===== src/rtl/microseq_pkg.sv =====
// microseq_pkg: sequencing op encoding and opcode/funct dispatch address tables for the microsequencer
package microseq_pkg;
  typedef enum logic [2:0] {
    SEQ_NEXT   = 3'b000,
    SEQ_INC    = 3'b001,
    SEQ_DISP1  = 3'b010,
    SEQ_DISP2  = 3'b011,
    SEQ_BRANCH = 3'b100,
    SEQ_CALL   = 3'b101,
    SEQ_RET    = 3'b110,
    SEQ_FETCH  = 3'b111
  } seq_op_e;
  localparam logic [4:0] ADR_OP1 = 5'd2;
  localparam logic [4:0] ADR_OP2 = 5'd9;
  localparam logic [4:0] ADR_D2_ODD = 5'd3;
  localparam logic [4:0] ADR_D2_EVEN = 5'd5;
  // funct[4:1] class rows: 0100, x010, 0000, other; EI when funct[5]=1, ER otherwise
  localparam logic [3:0][4:0] ADR_EI = {5'd15, 5'd14, 5'd13, 5'd7};
  localparam logic [3:0][4:0] ADR_ER = {5'd12, 5'd11, 5'd10, 5'd6};
  function automatic logic [4:0] disp1(input logic is_op1, input logic is_op2, input logic [5:0] f);
    logic [1:0] row;
    row = (f[4:1] == 4'b0100) ? 2'd0 : (f[4:1] ==? 4'b?010) ? 2'd1 : (f[4:1] == 4'b0000) ? 2'd2 : 2'd3;
    return is_op1 ? ADR_OP1 : is_op2 ? ADR_OP2 : f[5] ? ADR_EI[row] : ADR_ER[row];
  endfunction
  function automatic logic [4:0] disp2(input logic f0);
    return f0 ? ADR_D2_ODD : ADR_D2_EVEN;
  endfunction
endpackage


===== src/rtl/microseq_stack.sv =====
// microseq_stack: shift-register LIFO of return addresses for micro-subroutine calls
// Ports: clk, reset_n (async active-low), i_push/i_pop/i_wdata (push/pop request and data),
//        i_circ (1 = push on full drops the oldest entry, 0 = push on full is ignored),
//        o_rdata (top entry), o_full, o_empty, o_sp (occupancy 0..STACK_DEPTH)
module microseq_stack #(
  parameter int ADDR_W = 5,
  parameter int STACK_DEPTH = 4
) (
  input  logic                               clk,
  input  logic                               reset_n,
  input  logic                               i_push,
  input  logic                               i_pop,
  input  logic                               i_circ,
  input  logic [ADDR_W-1:0]                  i_wdata,
  output logic [ADDR_W-1:0]                  o_rdata,
  output logic                               o_full,
  output logic                               o_empty,
  output logic [$clog2(STACK_DEPTH+1)-1:0]   o_sp
);
  localparam int SP_W = $clog2(STACK_DEPTH + 1);
  logic [ADDR_W-1:0] r_mem [STACK_DEPTH];
  logic [SP_W-1:0] r_sp;
  logic w_push, w_pop;
  assign o_full = r_sp == SP_W'(STACK_DEPTH);
  assign o_empty = r_sp == '0;
  assign w_push = i_push && (!o_full || i_circ);
  assign w_pop = i_pop && !o_empty;
  assign o_rdata = r_mem[0];
  assign o_sp = r_sp;
  // entry 0 is the top; a push shifts everything down so the oldest entry falls off the end
  always_ff @(posedge clk or negedge reset_n)
    if (!reset_n) begin
      r_sp <= '0;
      for (int i = 0; i < STACK_DEPTH; i++) r_mem[i] <= '0;
    end else if (w_push) begin
      r_mem[0] <= i_wdata;
      for (int i = 1; i < STACK_DEPTH; i++) r_mem[i] <= r_mem[i-1];
      if (!o_full) r_sp <= r_sp + SP_W'(1);
    end else if (w_pop) begin
      for (int i = 0; i < STACK_DEPTH - 1; i++) r_mem[i] <= r_mem[i+1];
      r_sp <= r_sp - SP_W'(1);
    end
endmodule


===== src/rtl/microsequencer.sv =====
// microsequencer: registered micro-PC sequencer with dispatch, branch and call/return stack
// Ports: clk, reset_n (async active-low), stall (freeze all state), seq_op/next_adr/cond (from microinstruction),
//        instr_valid/op/funct (fetch path), instr_ready (op/funct consumed this cycle),
//        upc (control-store address), sp (stack occupancy), err (sticky stack error)
// Build option: MSEQ_STACK_ERR_EN enables stack overflow/underflow error reporting; otherwise
//        CALL on full overwrites the oldest entry and err is tied low.
module microsequencer
  import microseq_pkg::*;
#(
  parameter int ADDR_W = 5,
  parameter int OP_W = 2,
  parameter int FUNCT_W = 6,
  parameter int STACK_DEPTH = 4,
  parameter int RESET_ADR = 0
) (
  input  logic                               clk,
  input  logic                               reset_n,
  input  logic                               stall,
  input  logic [2:0]                         seq_op,
  input  logic [ADDR_W-1:0]                  next_adr,
  input  logic                               cond,
  input  logic                               instr_valid,
  input  logic [OP_W-1:0]                    op,
  input  logic [FUNCT_W-1:0]                 funct,
  output logic                               instr_ready,
  output logic [ADDR_W-1:0]                  upc,
  output logic [$clog2(STACK_DEPTH+1)-1:0]   sp,
  output logic                               err
);
  if (ADDR_W < 5) begin : g_bad_addr_w
    $error("microsequencer: ADDR_W must be >= 5");
  end
  if (FUNCT_W < 6) begin : g_bad_funct_w
    $error("microsequencer: FUNCT_W must be >= 6");
  end
  if (STACK_DEPTH < 1) begin : g_bad_depth
    $error("microsequencer: STACK_DEPTH must be >= 1");
  end
  localparam logic [ADDR_W-1:0] RST_ADR = ADDR_W'(RESET_ADR);
  logic [ADDR_W-1:0] r_upc, w_upc_nxt, w_inc, w_top;
  logic [OP_W-1:0] r_op;
  logic [FUNCT_W-1:0] r_funct;
  logic r_err;
  seq_op_e w_op;
  logic w_disp, w_push, w_pop, w_full, w_empty, w_circ, w_err_set, w_is_op1, w_is_op2;
  logic w_unused;
  assign w_op = seq_op_e'(seq_op);
  assign w_inc = r_upc + ADDR_W'(1);
  assign w_is_op1 = 32'(op) == 32'd1;
  assign w_is_op2 = 32'(op) == 32'd2;
  assign w_disp = !stall && w_op == SEQ_DISP1 && instr_valid;
  assign w_push = !stall && w_op == SEQ_CALL;
  assign w_pop = !stall && w_op == SEQ_RET;
  // the latched op and upper funct bits are kept for the control unit but not needed by disp2
  assign w_unused = ^{r_op, r_funct[FUNCT_W-1:1], w_full};
`ifdef MSEQ_STACK_ERR_EN
  assign w_circ = 1'b0;
  assign w_err_set = (w_push && w_full) || (w_pop && w_empty);
`else
  assign w_circ = 1'b1;
  assign w_err_set = 1'b0;
`endif
  assign instr_ready = reset_n && w_disp;
  assign upc = r_upc;
  assign err = r_err;
  microseq_stack #(.ADDR_W(ADDR_W), .STACK_DEPTH(STACK_DEPTH)) u_stack (
    .clk     (clk),
    .reset_n (reset_n),
    .i_push  (w_push),
    .i_pop   (w_pop),
    .i_circ  (w_circ),
    .i_wdata (w_inc),
    .o_rdata (w_top),
    .o_full  (w_full),
    .o_empty (w_empty),
    .o_sp    (sp)
  );
  always_comb begin
    w_upc_nxt = r_upc;
    case (w_op)
      SEQ_NEXT:   w_upc_nxt = next_adr;
      SEQ_INC:    w_upc_nxt = w_inc;
      SEQ_DISP1:  w_upc_nxt = instr_valid ? ADDR_W'(disp1(w_is_op1, w_is_op2, funct[5:0])) : r_upc;
      SEQ_DISP2:  w_upc_nxt = ADDR_W'(disp2(r_funct[0]));
      SEQ_BRANCH: w_upc_nxt = cond ? next_adr : w_inc;
      SEQ_CALL:   w_upc_nxt = next_adr;
      SEQ_RET:    w_upc_nxt = w_empty ? RST_ADR : w_top;
      SEQ_FETCH:  w_upc_nxt = RST_ADR;
    endcase
  end
  always_ff @(posedge clk or negedge reset_n)
    if (!reset_n) begin
      r_upc <= RST_ADR;
      r_op <= '0;
      r_funct <= '0;
      r_err <= 1'b0;
    end else if (!stall) begin
      r_upc <= w_upc_nxt;
      r_err <= r_err | w_err_set;
      if (w_disp) begin
        r_op <= op;
        r_funct <= funct;
      end
    end
endmodule

===== config.mk =====
export PLATFORM = ihp-sg13g2
export DESIGN_NAME = microsequencer
export DESIGN_NICKNAME = d
export VERILOG_FILES = /design/src/rtl/microseq_pkg.sv /design/src/rtl/microseq_stack.sv /design/src/rtl/microsequencer.sv
export SDC_FILE = /design/constraint.sdc
export NUM_CORES = 1
export LEC_CHECK = 0
export BUFFER_PORTS_ARGS = -buffer_cell sg13g2_buf_2
export CAP_MARGIN = 5
export CORE_UTILIZATION = 40
export CTS_BUF_LIST = sg13g2_buf_8
export DETAILED_ROUTE_END_ITERATION = 8
export SYNTH_ARGS = -nofsm -noshare
export SYNTH_HDL_FRONTEND = slang
export SYNTH_SLANG_ARGS = --single-unit

===== constraint.sdc =====
create_clock -name clk -period 1.1 [get_ports clk]
set_input_delay 0.22 -clock clk [delete_from_list [all_inputs] [get_ports clk]]
set_output_delay 0.22 -clock clk [all_outputs]
set_load 0.05 [all_outputs]

# Word-level counts from Yosys, hierarchy flattened
# Index checks and enable logic that the tools add are counted.
# W data, S select, Z words.
word_totals:
  regBits: 29
  input_bits: 21
  output_inout_bits: 10
  wordCells: 62
op_classes:
  add_sub_neg: 3
  magnitude_cmp: 1
  eq_ne: 14
  n_mux: 20
  n_bitwise: 1
  n_reduce_logical: 16
ops:
  columns: ["op", "n"]
  rows:
  - ["$mux W5", 8]
  - ["$pmux W5 S7", 1]
  - ["$mux W15", 2]
  - ["$bmux W5 S2", 2]
  - ["$eq A3 B3 Y1 const B", 5]
  - ["$mux W3", 4]
  - ["$eq A3 B2 Y1 const B", 3]
  - ["$logic_and A1 B1 Y1", 6]
  - ["$logic_not A3 Y1", 2]
  - ["$reduce_and A2 Y1", 3]
  - ["$add A5 B1 Y5 const B", 1]
  - ["$eq A4 B3 Y1 const B", 1]
  - ["$logic_not A4 Y1", 1]
  - ["$mux W2", 2]
  - ["$ne A2 B2 Y1 const B", 2]
  - ["$add A3 B1 Y3 const B", 1]
  - ["$eq A3 B1 Y1 const B", 1]
  - ["$lt A2 B3 Y1 const B", 1]
  - ["$sub A3 B1 Y3 const B", 1]
  - ["$eq A2 B1 Y1 const B", 1]
  - ["$eq A2 B2 Y1 const B", 1]
  - ["$logic_not A1 Y1", 2]
  - ["$reduce_bool A2 Y1", 1]
  - ["$reduce_or A2 Y1", 1]
  - ["2 further kinds", 2]

# Depth between registers and ports, before layout
# Gate-level depths: netlist of the first run.
depth:
  word_depth: 11
  ltp_mapped: 7
  depth_no_buf: 5

# Modules after synthesis
# Synthesis of the first run repeated with hierarchy kept, for this count alone.
unflattened:
  hier_cells: 231
  hier_area_um2: 3424.8
by_module_without_submodules:
  columns: ["mod", "instances", "cells_each", "area_each_um2", "seq_area_each_um2"]
  rows:
  - ["microseq_stack", 1, 130, 2198.5, 1126.7]
  - ["microsequencer", 1, 101, 1226.3, 293.9]

# Worst setup path before layout of the first run
# No wires, ideal clock.
synth_timing:
  path_kind: "register -> register"
  start: "register u_stack.r_sp[1], in the netlist u_stack.o_sp[1]"
  end: "register u_stack.r_mem, in the netlist u_stack.o_rdata[2]"
  setup_time_ns: 0.122
  arrival_ns: 1.048
  required_time_ns: 0.978
  setup_slack_ns: -0.070
  stages_incl_launch_ff: 6
  n_path_buf: 1
  period_less_slack_ns: 1.170
  cell_sequence: "dfrbpq_1 > nor3_1 > nor3_2 > buf_8 > mux2_1 > mux2_1"
synth_between:
  elab_chain_len: 4
synth_rtl:
  columns: ["element", "line", "source"]
  rows:
  - ["start, declared", "microseq_stack.sv:22", "logic [SP_W-1:0] r_sp;"]
  - ["start signal, assigned", "microseq_stack.sv:38", "if (!o_full) r_sp <= r_sp + SP_W'(1);"]
  - ["start signal, assigned", "microseq_stack.sv:41", "r_sp <= r_sp - SP_W'(1);"]
  - ["$logic_not A3 Y1", "microseq_stack.sv:25", "assign o_empty = r_sp == '0;"]
  - ["$logic_not A1 Y1", "microseq_stack.sv:27", "assign w_pop = i_pop && !o_empty;"]
  - ["$logic_and A1 B1 Y1", "microseq_stack.sv:27", null]
  - ["$reduce_bool A2 Y1 (no source line)", null, null]
  - ["end, declared", "microseq_stack.sv:21", "logic [ADDR_W-1:0] r_mem [STACK_DEPTH];"]
# No other way between the ends.
# A chain may end at the register's enable or synchronous reset.

# Final worst setup path of the first run
layout_timing:
  start: "input seq_op[2]"
  end: "output instr_ready"
layout_between:
  elab_chain_len: 4
layout_rtl:
  columns: ["element", "line", "source"]
  rows:
  - ["start, declared", "microsequencer.sv:19", "input logic [2:0] seq_op,"]
  - ["$eq A3 B2 Y1", "microsequencer.sv:51", "assign w_disp = !stall && w_op == SEQ_DISP1 && instr_valid;"]
  - ["$logic_and A1 B1 Y1 (2 in series)", "microsequencer.sv:51", null]
  - ["$logic_and A1 B1 Y1", "microsequencer.sv:63", "assign instr_ready = reset_n && w_disp;"]
  - ["end, declared", "microsequencer.sv:25", "output logic instr_ready,"]
# No other way between the ends.

==> results by group, run 1 <==
Critical path
  • Worst Path Buf+Inv: 3
  • Family with the most delay on the worst path: simple AND/OR/NAND/NOR gates
  • Critical Path AT: 840 ps
  • Worst reg-to-reg setup slack: 110 ps
  • Worst setup SP type: input pin
  • CP Cell Sequence: buf_2 -> buf_8 -> or2_1 -> nor4_2 -> and2_1 -> buf_8
  • CP most frequent cell: buf_8
  • Crit path max-delay cell type: and2_1
  • CP Class: input pin to output pin
  • Required @ worst endpoint: 880 ps
  • CP Capture Type: output pin
  • Worst Path Max Fanout: 5
  • CP peak stage delay: 140 ps

CTS
  • Clock sink count: 29
  • # H-tree levels: 3
  • Hold_buf cts: 0
  • Skew-Pair Late Insertion Delay: 170 ps
  • Clock Pin Slew Worst Setup and Hold Paths: 30 ps
  • CTS Buffer Depth: 2
  • Inserted Clock Buffers: 9
  • CTS tree: done
  • Root Driver: buf_8

Synth
  • Post-synthesis average cell area: 18.3 µm²
  • List of most frequent post-synthesis cells: 33 x mux2_1, 29 x dfrbpq_1, 11 x a21oi_1, 10 x nor2_1, 9 x o21ai_1
  • Post-synth top area cell: dfrbpq_1
  • Synth Instances: 178
  • Library cells used by synthesis: 36
  • Synth top area share: 43.6%
  • Syn Nets: 199
  • Most common cell in the synthesized netlist: mux2_1
  • Seq/Total Area, Yosys: 43.6%
  • Seq cells post-synth: 29
  • Ys flop type: dfrbpq_1
  • Cell Area, Synth: 3260 µm²
  • Ys Warns: 1
  • Leading post-synthesis cells by cell area: dfrbpq_1 44%, mux2_1 18%, a21oi_1 3.1%, buf_8 2.9%, o21ai_1 2.5%

Timing
  • Max-fanout violation count: 0
  • FMAX: 940 MHz
  • Worst-Margin Slew: 194 ps
  • Fin crit period: 1060 ps
  • Endpoints failing setup: 0
  • RSZ-0062 raised after global routing: false
  • Period utilization: 96.7%
  • Endpoints failing hold: 0
  • Worst slew margin: 92.3%
  • Slew Viols, Final: 0
  • Final worst slack: 36.1 ps
  • Hold WS: 242 ps
  • Skew final: 2.01 ps

Global route
  • Global-route wire length before repair: 9330 µm
  • GRT Residual Overflow: 0
  • Pin count of the biggest net entering global routing: 9
  • Initial antenna violation count: 0
  • Vias in the first global route: 1,541
  • Total GRT Usage: 5.42%

Power
  • Leak: 261 nW
  • PnR Total Power: 3.98 mW
  • PD cells: 1000 nW/µm²
  • Max VDD drop: 0.00420 V

Cells and area
  • Multi-input combinational cell area: 1620 µm²
  • Share of post-route cells with drive strength above 1: 26.0%
  • Seq. cell area: 1430 µm²
  • Fill count: 474
  • Area growth from synthesis to final layout: 21.5%
  • Final net count: 266
  • # diodes: 0
  • Finished Cell Area: 3960 µm²

Drt
  • WL/cell: 23.2 µm
  • Iteration count of the initial detailed-routing pass: 4
  • Routed Wire Length: 5810 µm
  • Via Count: 1,432
  • DRC Markers: 0
  • Via density: 5.73
  • Antenna-violating nets left: 0
  • Routed wl Metal4: 47 µm
  • Metal2 wire length: 3270 µm
  • 1st-iter DRT viols: 125
  • Metal3 routed WL: 2490 µm

Floorplan
  • FP Rows: 23
  • DIE HEIGHT: 125 µm
  • Die ar.: 15,700 µm²
  • I/O pin count: 31
  • Core area: 7800 µm²
  • Initial core utilization: 41.8%
  • Die Span X: 125 µm
  • Num tapcells: 0

Placed design
  • Setup WS pre-CTS: -71.4 ps
  • Placer congestion estimate: 0.511
  • Placed Area: 3670 µm²
  • Port-buffer cells: 29
  • HPWL after DPL: 4580 µm

Run
  • Max-Cap Viols: 0

Outcome
  • Status: finished clean

Worst hold path
  • HP Class: input pin to flop
==> where the power goes <==
part	total, mW	internal [mW]	switching [mW]
clock	0.934	0.617	0.316
sequential	2.16	1.97	0.194
combinational	0.880	0.445	0.435
total	3.98	3.03	0.945
==> placed cells by master (no fill, tap or decap), drive strengths merged <==
master  count
inv        14
xnor2       5
or2         2
nand3       6
and2        5
and4        1
nor2       12
o21ai       9
nand2b      2
nor4        2
xor2        2
a21oi      13
mux2       34
nand3b      2
buf        74
and3        1
or4         1
nor3        6
a22oi       5
a21o        3
dfrbpq     29
nand2       9
tielo       1
a221oi      3
nand4       3
nor2b       6
==> registers in the layout, indices dropped and copies added, names as in the netlist <==
register	flops
r_funct	1
upc	5
u_stack.o_sp	3
u_stack.o_rdata	5
u_stack.r_mem	15
==> timing repair <==
action / in CTS / in global routing
setup endpoints to repair: 1 / 7
gates resized for setup: 2 / 3
pin swaps: 3 / 4
gates cloned: 0 / 0
hold endpoints to repair: 0 / 0
setup buffers: 3 / 0
==> path summary, 6_finish.rpt <==
kind                                  start                 end  cells after the start
setup / recovery                  seq_op[2]         instr_ready                      6
hold / removal                     funct[0]          r_funct[0]                      2
setup reg to reg                     upc[2]              upc[4]                      5
hold reg to reg            u_stack.r_mem[1]    u_stack.r_mem[1]                      1
max in group asynchronous           reset_n  u_stack.o_rdata[0]                      3
min in group asynchronous           reset_n    u_stack.r_mem[0]                      1
==> metrics by stage <==
stage	setup TNS (ps)	instances	utilization [%]
floorplan	0	178	-
global placement	-279	232	47.1
detailed placement	-676	232	47.1
CTS	0	250	50.6
global route	0	250	50.8
finish	0	250	50.8
==> cells by family (layout without fill, tap and decap cells) <==
kind of cell | after synthesis | in the layout | synth area share [%]
AOI/OAI and AO/OA | 33 | 33 | 10.6
xor gates and xnor gates | 7 | 7 | 3.12
buffers and inverters | 16 | 88 | 6.63
DFF | 29 | 29 | 43.6
muxes | 34 | 34 | 19.0
other | 1 | 1 | 0.223
and+or+nand+nor | 58 | 58 | 16.8
==> per-layer routing <==
layer   track usage [%]  vias up  part of all wire, %
Metal5                0        -                    0
Metal4                0        0                 0.81
Metal3             8.58       18                   43
Metal2             13.8      621                   56
Metal1                -      793                    -
==> layout make-up <==
cell class,instances,share of cell area (%)
Timing Repair Buffer,65,15.5
Inverter,7,1.01
Clock inverter,7,0.962
Tie cell,1,0.183
Multi-Input combinational cell,132,41.0
Clock buffer,9,5.36
Sequential cell,29,36.1
(Power assumes the default switching activity.)
==> run 2: changes to the inputs <==
==> constraint.sdc (replaced) <==
create_clock -name clk -period 0.9 [get_ports clk]
set_input_delay 0.18 -clock clk [delete_from_list [all_inputs] [get_ports clk]]
set_output_delay 0.18 -clock clk [all_outputs]
set_load 0.05 [all_outputs]
==> results by group, run 2 (synthesis results as in run 1) <==
Drt
  • Antenna-violating nets left: 0
  • 1st-iter DRT viols: 85
  • Via density: 5.62
  • DRC Markers: 0
  • WL/cell: 23.3 µm
  • Iteration count of the initial detailed-routing pass: 4
  • Routed Wire Length: 6660 µm
  • Via Count: 1,607

Cells and area
  • Fin util: 59.1%
  • # diodes: 0
  • Reg with most FFs: u_stack.r_mem
  • Max FFs per register: 15
  • Finished Layout Cells: 286
  • Final net count: 302
  • Share of post-route cells with drive strength above 1: 34.3%
  • Commonest cells after routing, fill and taps aside: 46 x buf_1, 34 x buf_2, 33 x mux2_1, 22 x dfrbpq_1, 21 x buf_8
  • Fill count: 417
  • Area growth from synthesis to final layout: 41.4%
  • Leading cell type in the layout, fill and taps excluded: buf_1

Critical path
  • Required @ worst endpoint: 950 ps
  • Reg2reg start: u_stack.o_sp[1]
  • Crit path max-delay cell type: nor3_2
  • Worst Reg-to-Reg Cells: 5
  • Worst R2R End: u_stack.r_mem[11]
  • Worst reg-to-reg setup slack: -80 ps
  • CP most frequent cell: mux2_1
  • Worst Path Max Fanout: 3
  • CP Cell Sequence: buf_16 -> buf_8 -> nand3b_1 -> nor3_2 -> buf_2 -> mux2_1 -> mux2_1
  • CP Capture Type: flop
  • CP peak stage delay: 190 ps
  • Worst setup SP type: input pin
  • CP Class: input pin to flop
  • Critical Path AT: 1030 ps

Timing
  • Skew final: 4.66 ps
  • Fin crit period: 981 ps
  • Worst-Margin Slew: 204 ps
  • Period utilization: 109%
  • Final worst slack: -80.9 ps
  • Worst slew margin: 91.8%
  • Hold WS: 204 ps
  • Slew Viols, Final: 0
  • Endpoints failing setup: 24
  • Endpoints failing hold: 0
  • Fin Setup TNS: -1120 ps
  • RSZ-0062 raised after global routing: true
  • FMAX: 1020 MHz
  • Max-fanout violation count: 0

CTS
  • # H-tree levels: 3
  • Root Driver: buf_8
  • Clock sink count: 29
  • CTS tree: done
  • Inserted Clock Buffers: 9
  • Skew-Pair Late Insertion Delay: 170 ps
  • Clock Pin Slew Worst Setup and Hold Paths: 30 ps
  • CTS Buffer Depth: 2
  • Hold_buf cts: 0

Placed design
  • Placer congestion estimate: 0.540
  • Placed cell count: 258
  • HPWL after DPL: 4600 µm
  • Port-buffer cells: 29
  • Setup WS pre-CTS: -251 ps

Worst hold path
  • HP Class: input pin to flop
  • Hold Path End: r_funct[0]
  • Min-delay src: funct[0]
  • Worst Hold Path Cells: 2

Global route
  • Initial antenna violation count: 0
  • Pin count of the biggest net entering global routing: 9
  • Global-route wire length before repair: 10,300 µm
  • GRT Residual Overflow: 0
  • Total GRT Usage: 6.06%
  • Vias in the first global route: 1,612

Floorplan
  • Die ar.: 15,700 µm²
  • FP Rows: 23
  • I/O pin count: 31
  • Num tapcells: 0
  • DIE HEIGHT: 125 µm
  • Core area: 7800 µm²
  • Initial core utilization: 41.8%
  • Die Span X: 125 µm

Outcome
  • Status: complete, but fails checks
  • Failing checks: setup timing

Power
  • Leak: 239 nW
  • PD cells: 1120 nW/µm²
  • Max VDD drop: 0.00640 V

Run
  • Max-Cap Viols: 0
run 2: changes by cell type in the layout (fill, tap and decap cells not counted), sizes merged:
cell / change
buf: +36
run 2: where the power goes:
group          switching, mW  internal (mW)
logic                  0.640          0.713
registers              0.239           2.41
clock network          0.423          0.756
total                   1.30           3.88
run 2: through the flow:
| step | instance area (µm²) | power (mW) |
|---|---|---|
| detailed placement | 3910 | 3.85 |
| floorplan | 3350 | 3.45 |
| global placement | 3910 | 3.83 |
| global route | 4610 | 5.43 |
| CTS | 4410 | 5.12 |
| finish | 4610 | 5.18 |
run 2: how the worst max path moves through the flow:
stage / depth (start not counted) / endpoint / from
2_1_floorplan: 5 / u_stack.o_rdata[2] / u_stack.o_sp[2]
3_3_place_gp: 6 / upc[3] / seq_op[0]
3_5_place_dp: 6 / upc[3] / seq_op[0]
4_1_cts: 6 / instr_ready / seq_op[2]
5_1_grt: 5 / upc[3] / upc[0]
6_report: 7 / u_stack.r_mem[11] / seq_op[2]
run 2: final cells by class:
cell class              count  area [µm²]  share of cell area [%]
inverters                   7        39.9                   0.866
flip-flops and latches     29        1430                    31.1
multi-input cells         132        1700                    36.9
clock buffers               9         212                    4.61
tie cells                   1        7.26                   0.157
repair buffers            101        1180                    25.6
clock inverters             7        38.1                   0.827
run 2: layer usage:
metal   global-route usage [%]  wire [µm]  up-vias
Metal5                       0          0        -
Metal4                       0         82        0
Metal3                    9.26       2810       18
Metal2                    15.8       3770      719
Metal1                       -          -      870
run 2: repair_timing:
action                                  CTS  global route
setup buffers                            11             4
endpoints found under the setup margin   23            30
resized for setup                        23            19
pin swaps                                13            19
run 2: worst max-delay path, delay by kind of cell:
| kind | cells | cell delay, ps |
|---|---|---|
| AND/OR/NAND/NOR | 2 | 300 |
| multiplexers | 2 | 290 |
| buffers and inverters | 3 | 260 |
